$ cat src/rtl/demux_rr_sched_if.sv
// Handshake and control bundle between the source/consumers and the demux round-robin scheduler.
// The master side drives requests and flow control; the slave side is the scheduler.
interface demux_rr_sched_if;
    logic [3:0] req;
    logic [3:0] dst_ready;
    logic       src_valid;
    logic       src_ready;
    logic [1:0] select;
    logic [3:0] grant;
    logic       busy;
    logic       burst_done;

    modport master (
        output req,
        output dst_ready,
        output src_valid,
        input  src_ready,
        input  select,
        input  grant,
        input  busy,
        input  burst_done
    );

    modport slave (
        input  req,
        input  dst_ready,
        input  src_valid,
        output src_ready,
        output select,
        output grant,
        output busy,
        output burst_done
    );
endinterface

$ cat src/rtl/demux_rr_sched.sv
// Round-robin scheduler for a 1-to-4 demux: arbitrates consumer requests, drives select/grant
// and meters a bounded burst of source beats to the owner before rotating priority.
module demux_rr_sched #(
    parameter int unsigned BURST_LEN = 4
) (
    input logic            clk,
    input logic            rst,
    demux_rr_sched_if.slave bus
);

    localparam logic [7:0] BurstLen = 8'(BURST_LEN);

    typedef enum logic [1:0] {
        StIdle,
        StXfer,
        StDone
    } state_e;

    state_e     state_q, state_d;
    logic [1:0] last_q, last_d;
    logic [1:0] select_q, select_d;
    logic [3:0] grant_q, grant_d;
    logic [7:0] count_q, count_d;
    logic [1:0] pick;
    logic       ready;
    logic       beat;

    // Scan from farthest to nearest so the requester right after last wins.
    function automatic logic [1:0] rr_pick(input logic [3:0] r, input logic [1:0] l);
        logic [1:0] idx;
        rr_pick = l;
        for (int k = 4; k >= 1; k--) begin
            idx = l + 2'(k);
            if (r[idx]) begin
                rr_pick = idx;
            end
        end
    endfunction

    assign pick  = rr_pick(bus.req, last_q);
    assign ready = (state_q == StXfer) && bus.dst_ready[select_q];
    assign beat  = bus.src_valid && ready;

    always_comb begin
        state_d  = state_q;
        last_d   = last_q;
        select_d = select_q;
        grant_d  = grant_q;
        count_d  = count_q;
        unique case (state_q)
            StIdle: begin
                if (|bus.req) begin
                    select_d = pick;
                    grant_d  = 4'b0001 << pick;
                    count_d  = '0;
                    state_d  = StXfer;
                end
            end
            StXfer: begin
                // A beat outranks a dropped request; the request is re-checked next cycle.
                if (beat) begin
                    count_d = count_q + 8'd1;
                    if (count_d == BurstLen) begin
                        state_d = StDone;
                    end
                end else if (!bus.req[select_q]) begin
                    state_d = StDone;
                end
            end
            StDone: begin
                grant_d = '0;
                last_d  = select_q;
                state_d = StIdle;
            end
            default: begin
                state_d = StIdle;
            end
        endcase
    end

    always_ff @(posedge clk) begin
        if (rst) begin
            state_q  <= StIdle;
            last_q   <= 2'd3;
            select_q <= '0;
            grant_q  <= '0;
            count_q  <= '0;
        end else begin
            state_q  <= state_d;
            last_q   <= last_d;
            select_q <= select_d;
            grant_q  <= grant_d;
            count_q  <= count_d;
        end
    end

    assign bus.src_ready  = ready;
    assign bus.select     = select_q;
    assign bus.grant      = grant_q;
    assign bus.busy       = (state_q != StIdle);
    assign bus.burst_done = (state_q == StDone);

    a_grant_onehot : assert property (@(posedge clk) disable iff (rst) $onehot0(bus.grant));

    a_select_stable : assert property (@(posedge clk) disable iff (rst)
        ($past(|bus.grant) && (|bus.grant)) |-> $stable(bus.select));

    a_count_bound : assert property (@(posedge clk) disable iff (rst) count_q <= BurstLen);

endmodule

$ cat src/flat_wrapper.sv
// flat-port wrapper written by rule: the top's interface ports become plain ports
module demux_rr_sched_flat 
#(
    parameter int unsigned BURST_LEN = 4
)
  (clk, rst, bus_req, bus_dst_ready, bus_src_valid, bus_src_ready, bus_select, bus_grant, bus_busy, bus_burst_done);
  demux_rr_sched_if bus_i ();
  input logic clk;
  input logic rst;
  input wire logic [$bits(bus_i.req)-1:0] bus_req;
  input wire logic [$bits(bus_i.dst_ready)-1:0] bus_dst_ready;
  input wire logic [$bits(bus_i.src_valid)-1:0] bus_src_valid;
  output wire logic [$bits(bus_i.src_ready)-1:0] bus_src_ready;
  output wire logic [$bits(bus_i.select)-1:0] bus_select;
  output wire logic [$bits(bus_i.grant)-1:0] bus_grant;
  output wire logic [$bits(bus_i.busy)-1:0] bus_busy;
  output wire logic [$bits(bus_i.burst_done)-1:0] bus_burst_done;
  assign bus_i.req = bus_req;
  assign bus_i.dst_ready = bus_dst_ready;
  assign bus_i.src_valid = bus_src_valid;
  assign bus_src_ready = bus_i.src_ready;
  assign bus_select = bus_i.select;
  assign bus_grant = bus_i.grant;
  assign bus_busy = bus_i.busy;
  assign bus_burst_done = bus_i.burst_done;
  demux_rr_sched #(.BURST_LEN(BURST_LEN)) u_core (.clk(clk), .rst(rst), .bus(bus_i));
endmodule
$ cat config.mk
export PLATFORM = ihp-sg13g2
export DESIGN_NAME = demux_rr_sched_flat
export DESIGN_NICKNAME = d
export VERILOG_FILES = /design/src/rtl/demux_rr_sched_if.sv /design/src/rtl/demux_rr_sched.sv /design/src/flat_wrapper.sv
export SDC_FILE = /design/constraint.sdc
export NUM_CORES = 1
export LEC_CHECK = 0
export ABC_AREA = 1
export BUFFER_PORTS_ARGS = -buffer_cell sg13g2_buf_2
export CAP_MARGIN = 20
export CELL_PAD_IN_SITES_DETAIL_PLACEMENT = 2
export CELL_PAD_IN_SITES_GLOBAL_PLACEMENT = 2
export CORE_ASPECT_RATIO = 0.8
export CORE_UTILIZATION = 36
export CTS_BUF_LIST = sg13g2_buf_8
export DETAILED_ROUTE_END_ITERATION = 6
export GPL_TIMING_DRIVEN = 0
export PLACE_DENSITY = 0.93
export SYNTH_ARGS = -nofsm -noshare
export SYNTH_HDL_FRONTEND = slang
export SYNTH_SLANG_ARGS = --single-unit
$ cat constraint.sdc
create_clock -name clk -period 1.5 [get_ports clk]
set_clock_uncertainty 0.15 [all_clocks]
set_input_delay 0.3 -clock clk [delete_from_list [all_inputs] [get_ports clk]]
set_output_delay 0.3 -clock clk [all_outputs]
set_load 0.02 [all_outputs]
==> results of run 1 <==
## worst paths after layout
| kind | endpoint | cells after the start | startpoint |
|---|---|---|---|
| hold / removal | u_core.bus.grant[3] | 2 | u_core.bus.grant[3] |
| setup reg to reg | u_core.state_q[0] | 9 | u_core.count_q[1] |
| hold reg to reg | u_core.bus.grant[3] | 2 | u_core.bus.grant[3] |
| setup / recovery | u_core.state_q[0] | 9 | u_core.count_q[1] |
## layer usage
layer   part of all wire, %  vias to the layer above  GRT usage [%]
Metal1                    -                      642              -
Metal3                   39                       41          9.030
Metal5                    0                        -              0
Metal2                   56                      601          15.91
Metal4                  5.2                        0         0.1837
## kinds of logic (layout without fill, tap and decap cells)
| group | after synthesis | count (layout) | synth area share [%] |
|---|---|---|---|
| AOI/OAI and AO/OA | 37 | 37 | 15.64 |
| DFF | 18 | 18 | 41.08 |
| buffers and inverters | 25 | 63 | 9.045 |
| and+or+nand+nor | 77 | 77 | 30.52 |
| other | 1 | 18 | 0.3381 |
| xor gates and xnor gates | 5 | 5 | 3.381 |
## flip-flops by register name, indices dropped and copies added, names as in the netlist
signal	cells
u_core.state_q	2
u_core.last_q	2
u_core.bus.select	2
u_core.bus.grant	4
u_core.count_q	8
## cell usage in the layout (no fill, tap or decap), drive strengths merged
master   n
buf     39
nand2   31
a21oi   28
inv     24
tiehi   18
dfrbpq  18
nand3   14
nor2    13
o21ai    9
nor3     8
nand2b   3
xnor2    3
or2      3
xor2     2
nor2b    2
nand3b   1
nor4     1
nand4    1
## cell type report
| type | count | area share [%] |
|---|---|---|
| repair buffers | 31 | 10.46 |
| tie cells | 18 | 4.797 |
| clock buffers | 5 | 4.330 |
| inverters | 22 | 4.797 |
| flip-flops and latches | 18 | 32.51 |
| multi-input cells | 119 | 40.24 |
| clock inverters | 2 | 0.3997 |
| plain buffers | 3 | 2.465 |
## worst reg2reg max path, delay by kind of cell, from the launching register on
kind,cells,stage delay [ps]
xor gates and xnor gates,1,130
buffers and inverters,2,210
and+or+nand+nor,5,630
DFF,1,210
AOI/OAI and AO/OA,1,60
## power by group through the flow
stage,registers [mW],logic [mW],clock network [mW]
after floorplan,0.784,0.279,0
after global placement,0.768,0.406,0
after detailed placement,0.772,0.429,0
after CTS,0.769,0.451,0.393
after global routing,0.776,0.557,0.420
final,0.770,0.508,0.390
## Yosys cell counts, drive strengths merged
| cell | n | area share (%) |
|---|---|---|
| or2 | 3 | 1.4 |
| nand3 | 14 | 5.9 |
| inv | 22 | 5.9 |
| tiehi | 1 | 0.34 |
| o21ai | 9 | 3.8 |
| dfrbpq | 18 | 41 |
| buf | 3 | 3.1 |
| nor2 | 13 | 4.6 |
| nor3 | 8 | 4.1 |
| nor2b | 2 | 0.85 |
| nand2 | 31 | 11 |
| a21oi | 28 | 12 |
| nand2b | 3 | 1.3 |
| nor4 | 1 | 0.51 |
| nand4 | 1 | 0.51 |
| xor2 | 2 | 1.4 |
| nand3b | 1 | 0.59 |
| xnor2 | 3 | 2.0 |
## through the flow
step / instance area, µm² / util, % / power, mW / std cells / hold WS [ps]
CTS: 2618 / 47.42 / 1.614 / 211 / 163.8
finish: 2723 / 49.33 / 1.668 / 218 / 160.4
floorplan: 2270 / - / 1.063 / 180 / 140.0
detailed placement: 2457 / 44.50 / 1.201 / 201 / 156.7
global route: 2723 / 49.33 / 1.753 / 218 / 178.3
global placement: 2442 / 44.23 / 1.174 / 199 / 148.3
## what timing repair did
| action | 4_1_cts | 5_1_grt |
|---|---|---|
| gates resized for setup | 2 | 14 |
| endpoints found under the setup margin | 10 | 10 |
| hold buffers | 0 | 0 |
| endpoints found under the hold margin | 0 | 0 |
| setup buffers | 3 | 7 |
| pin swaps | 0 | 7 |
==> results.json, run 1 <==
{
  "r2r_slack_ps": -10,
  "rows": 17,
  "tap_cells": 0,
  "drt_iter0_markers": 52,
  "wl_metal2_um": 3431,
  "areaGrowthSynthToFinish_pct": 26.88,
  "power_density_nw_per_um2": 612.5,
  "path_cells": "nand2_2 > nor3_2 > nand3_1 > buf_1 > xor2_1 > nand3_1 > nand2_2 > buf_2 > a21oi_1",
  "grt_usage_pct": 6.092,
  "cts_buffers": 5,
  "violations": "setup timing",
  "ys_warn_count": 1,
  "critical_path_required_ps": 1370,
  "grt_overflow": 0,
  "p_seq_share_pct": 46.2,
  "top_level_ports": 20,
  "min_period_over_period_pct": 101.0,
  "die_height_um": 104.1,
  "wl_metal3_um": 2388,
  "critPathMaxStageDelay_ps": 210,
  "cp-end-kind": "register",
  "crit_path_top_delay_cell": "dfrbpq_1",
  "ys_types": 26,
  "grt_pass1_wl_um": 8395,
  "die_w_um": 121.3,
  "cts_root_buffer": "buf_8",
  "drive_above_1_share_pct": 22.48,
  "hold_viol": 0,
  "die_area_um2": 12630,
  "cts_tree": "done",
  "gp_congestion": 0.4696,
  "critical_path.max_fanout": 4,
  "wl_metal4_um": 321,
  "antenna_left": 0,
  "grt_start_max_net_pins": 9,
  "setup_viol": 1,
  "syn_inst": 163,
  "vias_per_cell": 5.890,
  "power_switching_mw": 0.4896,
  "initial_core_util_pct": 38.88,
  "leakage_nw": 181.8,
  "max_cap_viol_count": 0,
  "pwr-share-clk_pct": 23.4,
  "synth_area_um2": 2146,
  "seq_area_um2": 885.4,
  "min_path_type": "register to register",
  "grt_antenna_before_repair": 0,
  "final_nets": 229,
  "htreeDepth": 2,
  "critical-path-top-delay-family": "simple AND/OR/NAND/NOR gates",
  "seq_area_frac_synth_pct": 41.08,
  "totalWireLength_um": 6141,
  "drv_fanout": 0,
  "hpwl_um": 3889,
  "synth_area_per_cell_um2": 13.17,
  "multiInputGateArea_um2": 1096,
  "maxSlewViolCount": 0,
  "dr.pass1.iters": 4,
  "combPwrFrac_pct": 30.5,
  "finalWorstSetupSlack_ps": -14.63,
  "relSlewSlack_pct": 88.74,
  "irDropWorstVdd_uv": 8330,
  "min_period_ps": 1515,
  "fillers": 388,
  "io_buffers": 19,
  "cts_sinks": 18,
  "post-route-drc-count": 0,
  "path_clk_slew_ps": 30,
  "grt_pass1_vias": 1283,
  "swShare_pct": 29.35,
  "criticalPathCategory": "register to register",
  "dp_slack_ps": -118.3,
  "vias": 1284,
  "diodes": 0,
  "status": "finished with violations",
  "finalSetupTns_ps": -14.63,
  "p_int_mw": 1.178,
  "routedWlPerCell_um": 28.17,
  "core_area_um2": 5521,
  "clock_latency_ps": 140,
  "clock_path_buffers": 2,
  "worst_slew_pin_slew_ps": 282.3,
  "critPathLaunchType": "register",
  "ys_ff_latch": 18,
  "arrival_ps": 1380,
  "path_buf_inv": 2,
  "timing.fmax_mhz": 660.2
}
No activity file was read; power rests on OpenSTA's default activity.
==> run 2, diff against run 1 <==
Settings changed: CORE_MARGIN from default to 20, GPL_TIMING_DRIVEN 0 to 1.
==> run 2 against run 1 <==
  * The run now ends clean
  * Critical path type unchanged
  * Die area is 9.1% higher
  * Non-clock buffer count is 2 higher
  * Critical endpoint is now u_core.bus.select[0]
  * Largest power group unchanged
  * Clock power is 1% higher
==> results.json, run 2 (same netlist as run 1, synthesis figures left out) <==
{
  "diodes": 0,
  "hold_viol": 0,
  "grt_util_metal2_pct": 15.91,
  "clock_path_buffers": 2,
  "leakage_nw": 183.0,
  "critical_path_required_ps": 1350,
  "mostFrequentLayoutCells": "nand2_1 (29), a21oi_1 (28), inv_1 (22), buf_2 (19), tiehi (18)",
  "top_register": "u_core.count_q",
  "grt_usage_pct": 5.793,
  "cts_tree": "done",
  "cp-end-kind": "register",
  "grtUsagemetal3_pct": 8.189,
  "antenna_left": 0,
  "die_w_um": 126.3,
  "power_density_nw_per_um2": 612.5,
  "drive_above_1_share_pct": 16.82,
  "grt_overflow": 0,
  "rows": 17,
  "cts_root_buffer": "buf_8",
  "grt_pass1_wl_um": 8755,
  "min_period_ps": 1439,
  "maxSlewViolCount": 0,
  "cts_sinks": 18,
  "crit_path_top_delay_cell": "dfrbpq_2",
  "routedWlPerCell_um": 28.30,
  "timing.fmax_mhz": 694.7,
  "finalSetupTns_ps": 0,
  "dr.pass1.iters": 4,
  "final_nets": 231,
  "path_cells": "buf_1 > nand2_1 > nand2_1 > nand2_1 > nor2b_1 > nand2_1 > xnor2_1 > buf_1 > a21oi_1",
  "max_cap_viol_count": 0,
  "htreeDepth": 2,
  "irDropWorstVdd_uv": 4313,
  "min_path_type": "register to register",
  "top_level_ports": 20,
  "core_area_um2": 5521,
  "largest_reg_flops": 8,
  "die_height_um": 109.1,
  "path_clk_slew_ps": 30,
  "status": "finished, final reports clean",
  "r2r-start": "u_core.last_q[0]",
  "critPathLaunchType": "register",
  "hold_depth": 2,
  "worstHoldStart": "u_core.bus.grant[2]",
  "regToRegEndpoint": "u_core.bus.select[0]",
  "initial_core_util_pct": 38.88,
  "cpMostUsedCell": "nand2_1",
  "vias": 1311,
  "min_period_over_period_pct": 95.96,
  "die_area_um2": 13780,
  "arrival_ps": 1290,
  "relSlewSlack_pct": 88.26,
  "gp_congestion": 0.5117,
  "drt_iter0_markers": 100,
  "areaGrowthSynthToFinish_pct": 23.92,
  "cts_buffers": 5,
  "top_usage_layer": "Metal2",
  "clock_latency_ps": 140,
  "tap_cells": 0,
  "worst_slew_pin_slew_ps": 294.3,
  "totalWireLength_um": 6225,
  "drv_fanout": 0,
  "vias_per_cell": 5.959,
  "fillers": 393,
  "hpwl_um": 4634,
  "post-route-drc-count": 0,
  "grtUsagemetal4_pct": 0,
  "grt_start_max_net_pins": 9,
  "grt_pass1_vias": 1292,
  "io_buffers": 19,
  "ff2ff_path_depth": 9,
  "holdPathEnd": "u_core.bus.grant[2]",
  "setup_viol": 0,
  "final_util_pct": 48.18,
  "grt_antenna_before_repair": 0,
  "critical_path.max_fanout": 6,
  "final_common_cell": "nand2_1",
  "critPathMaxStageDelay_ps": 230,
  "r2r_slack_ps": 60,
  "criticalPathCategory": "register to register"
}
## run 2: how the worst max path moves through the flow
| stage | start | endpoint | slack (ps) | cells past startpoint |
|---|---|---|---|---|
| after floorplan | u_core.bus.select[0] | u_core.count_q[1] | 200 | 8 |
| after global placement | bus_dst_ready[1] | u_core.count_q[3] | 110 | 8 |
| after detailed placement | bus_dst_ready[1] | u_core.state_q[1] | -10 | 10 |
| after CTS | u_core.last_q[0] | u_core.bus.grant[1] | 3 | 8 |
| after global routing | u_core.last_q[0] | u_core.bus.grant[1] | -40 | 9 |
| final | u_core.last_q[0] | u_core.bus.select[0] | 60 | 9 |
## run 2: routing by layer
layer | share of wire, % | vias up | routed length (µm)
Metal1 | - | 644 | -
Metal2 | 56 | 632 | 3473
Metal3 | 40 | 35 | 2485
Metal4 | 4.3 | 0 | 266
Metal5 | 0 | - | 0
## run 2: cell type report
| cell class | count | area, µm² | area share (%) |
|---|---|---|---|
| repair buffers | 36 | 319.3 | 12.01 |
| flip-flops and latches | 18 | 883.6 | 33.22 |
| inverters | 22 | 130.6 | 4.911 |
| multi-input cells | 119 | 1067 | 40.11 |
| clock buffers | 5 | 117.9 | 4.434 |
| clock inverters | 2 | 10.89 | 0.4093 |
| tie cells | 18 | 130.6 | 4.911 |
## run 2: repair_timing
| action | CTS | global route |
|---|---|---|
| gates resized for setup | 0 | 4 |
| hold buffers | 0 | 0 |
| endpoints found under the hold margin | 0 | 0 |
| endpoints found under the setup margin | 0 | 14 |
| setup buffers | 0 | 10 |
## run 2: power breakdown
group / internal (mW) / switching, mW
combinational: 0.157 / 0.302
clock: 0.249 / 0.146
sequential: 0.732 / 0.0427
total: 1.14 / 0.490
## run 2: critical path: cells and delay by family (launching register included)
family,cells,cell delay [ps]
buffers and inverters,2,190
xor gates and xnor gates,1,160
AOI/OAI and AO/OA,1,100
DFF,1,230
and+or+nand+nor,5,460
## run 2: metrics by stage
stage          setup slack [ps]  cells  area [µm²]  hold WS (ps)  power, mW
6_report                  60.57    220        2660         165.2      1.629
5_1_grt                  -43.42    220        2660         183.6      1.705
4_1_cts                   3.466    210        2556         166.8      1.593
3_5_place_dp             -13.27    203        2428         159.4      1.194
3_3_place_gp              105.6    203        2428         144.8      1.154
2_1_floorplan             199.7    180        2270         140.0      1.063
==> run 3, diff against run 2 <==
Settings changed: REMOVE_ABC_BUFFERS from default to 1.
==> run 3 against run 2 <==
  * Highest routed layer unchanged
  * Non-clock buffer count shrank 3
  * Worst setup slack gained 5.9 ps
  * Critical endpoint is now bus_src_ready
  * Critical path type is now register to primary output
  * Critical path depth shrank 3
  * Die area is the same
  * Via count shrank 6.3%
  * Routed wire length shrank 12%
  * Largest cell class unchanged
  * Register-to-register slack gained 40 ps
  * Global-route usage shrank 0.45 points
  * Fmax grew 0.41%
  * Clock power shrank 3%
  * Design area shrank 1.5%
  * Sequential share of layout area grew 0.58 points
==> results.json, run 3 (same netlist as run 1, synthesis figures left out) <==
{
  "cts_root_buffer": "buf_8",
  "dp_slack_ps": 21.62,
  "hpwl_um": 4023,
  "drive_above_1_share_pct": 17.05,
  "arrival_ps": 980,
  "vias_per_cell": 5.659,
  "cts_sinks": 18,
  "power.total_mw": 1.587,
  "critPathLaunchType": "register",
  "place_area_um2": 2419,
  "die_w_um": 126.3,
  "mostFrequentLayoutCells": "nand2_1 (28), a21oi_1 (28), inv_1 (22), buf_2 (19), tiehi (18)",
  "post-route-drc-count": 0,
  "critical_path.max_fanout": 7,
  "timing.fmax_mhz": 697.6,
  "stdcell_count": 217,
  "drt_iter0_markers": 53,
  "totalWireLength_um": 5462,
  "status": "finished, final reports clean",
  "cts_buffers": 5,
  "critical-path-top-delay-family": "buffers and inverters",
  "leakage_nw": 184.1,
  "cpMostUsedCell": "inv_1",
  "grt_start_max_net_pins": 9,
  "core_area_um2": 5521,
  "grt_pass1_wl_um": 8330,
  "min_period_ps": 1434,
  "crit_path_top_delay_cell": "dfrbpq_1",
  "drv_fanout": 0,
  "min_period_over_period_pct": 95.57,
  "initial_core_util_pct": 38.88,
  "path_clk_slew_ps": 30,
  "gp_congestion": 0.4956,
  "dr.pass1.iters": 4,
  "io_buffers": 19,
  "grt_usage_pct": 5.344,
  "relSlewSlack_pct": 87.84,
  "htreeDepth": 2,
  "top_register": "u_core.count_q",
  "min_path_type": "register to register",
  "power_density_nw_per_um2": 605.7,
  "path_buf_inv": 4,
  "finalWorstSetupSlack_ps": 66.44,
  "critPathMaxStageDelay_ps": 190,
  "die_height_um": 109.1,
  "diodes": 0,
  "grt_pass1_vias": 1287,
  "dp_cells": 202,
  "top_level_ports": 20,
  "grt_overflow": 0,
  "routedWlPerCell_um": 25.17,
  "hold_viol": 0,
  "clock_latency_ps": 140,
  "clock_path_buffers": 2,
  "tap_cells": 0,
  "maxSlewViolCount": 0,
  "worst_slew_pin_slew_ps": 304.9,
  "max_cap_viol_count": 0,
  "finalSetupTns_ps": 0,
  "critical_path_required_ps": 1050,
  "irDropWorstVdd_uv": 4093,
  "antenna_left": 0,
  "final_nets": 228,
  "postLayoutCellArea_um2": 2620,
  "cp-end-kind": "primary output",
  "path_cells": "inv_1 > nor2_2 > buf_1 > inv_1 > a21oi_1 > buf_2",
  "areaGrowthSynthToFinish_pct": 22.06,
  "grt_antenna_before_repair": 0,
  "setup_viol": 0,
  "vias": 1228,
  "cts_tree": "done",
  "rows": 17,
  "largest_reg_flops": 8,
  "criticalPathCategory": "register to primary output",
  "die_area_um2": 13780
}
[run 3: changes by cell type in the layout (fill, tap and decap cells not counted), sizes merged]
cell / delta
buf: -3
[run 3: path summary, 6_finish.rpt]
| check | cells after the start | slack [ps] | end | from |
|---|---|---|---|---|
| min reg2reg | 2 | 150 | u_core.bus.grant[3] | u_core.bus.grant[3] |
| max reg2reg | 10 | 100 | u_core.state_q[1] | u_core.count_q[1] |
| max | 6 | 70 | bus_src_ready | u_core.state_q[0] |
| min | 2 | 150 | u_core.bus.grant[3] | u_core.bus.grant[3] |
[run 3: routing by layer]
layer	global-route usage [%]	routed length [µm]	up-vias
Metal5	0	0	-
Metal4	0	18	0
Metal3	8.629	2408	7
Metal2	13.28	3034	583
Metal1	-	-	638
[run 3: timing repair]
action,CTS,global route
hold buffers,0,0
resized for setup,0,3
setup buffers,0,8
setup endpoints to repair,0,12
[run 3: where the power goes]
part           total (mW)  internal [mW]  switching, mW
Clock               0.385          0.249          0.135
Combinational       0.429          0.145          0.284
Sequential          0.773          0.733         0.0401
Total                1.59           1.13          0.460
[run 3: final cells by class]
class                   instances  area (µm²)
clock buffers                   5       117.9
clock inverters                 2       10.89
fillers                       393        2901
inverters                      22       127.0
multi-input cells             119        1067
flip-flops and latches         18       885.4
tie cells                      18       130.6
repair buffers                 33       281.2
[run 3: through the flow]
step | hold slack [ps] | util (%)
finish | 150.5 | 47.45
global route | 168.3 | 47.45
CTS | 155.6 | 46.14
detailed placement | 146.7 | 43.81
global placement | 140.7 | 43.81
floorplan | 135.7 | -
[run 3: worst reg2reg max path: stages, from the launching register on]
cell	delay [ps]
dfrbpq_1	210
nand2_2	120
nor3_2	160
nand3_1	190
nand2_1	80
nand2_1	50
nor2_1	60
nand3_1	70
nand2_1	70
nand2_1	60
nor2_1	60
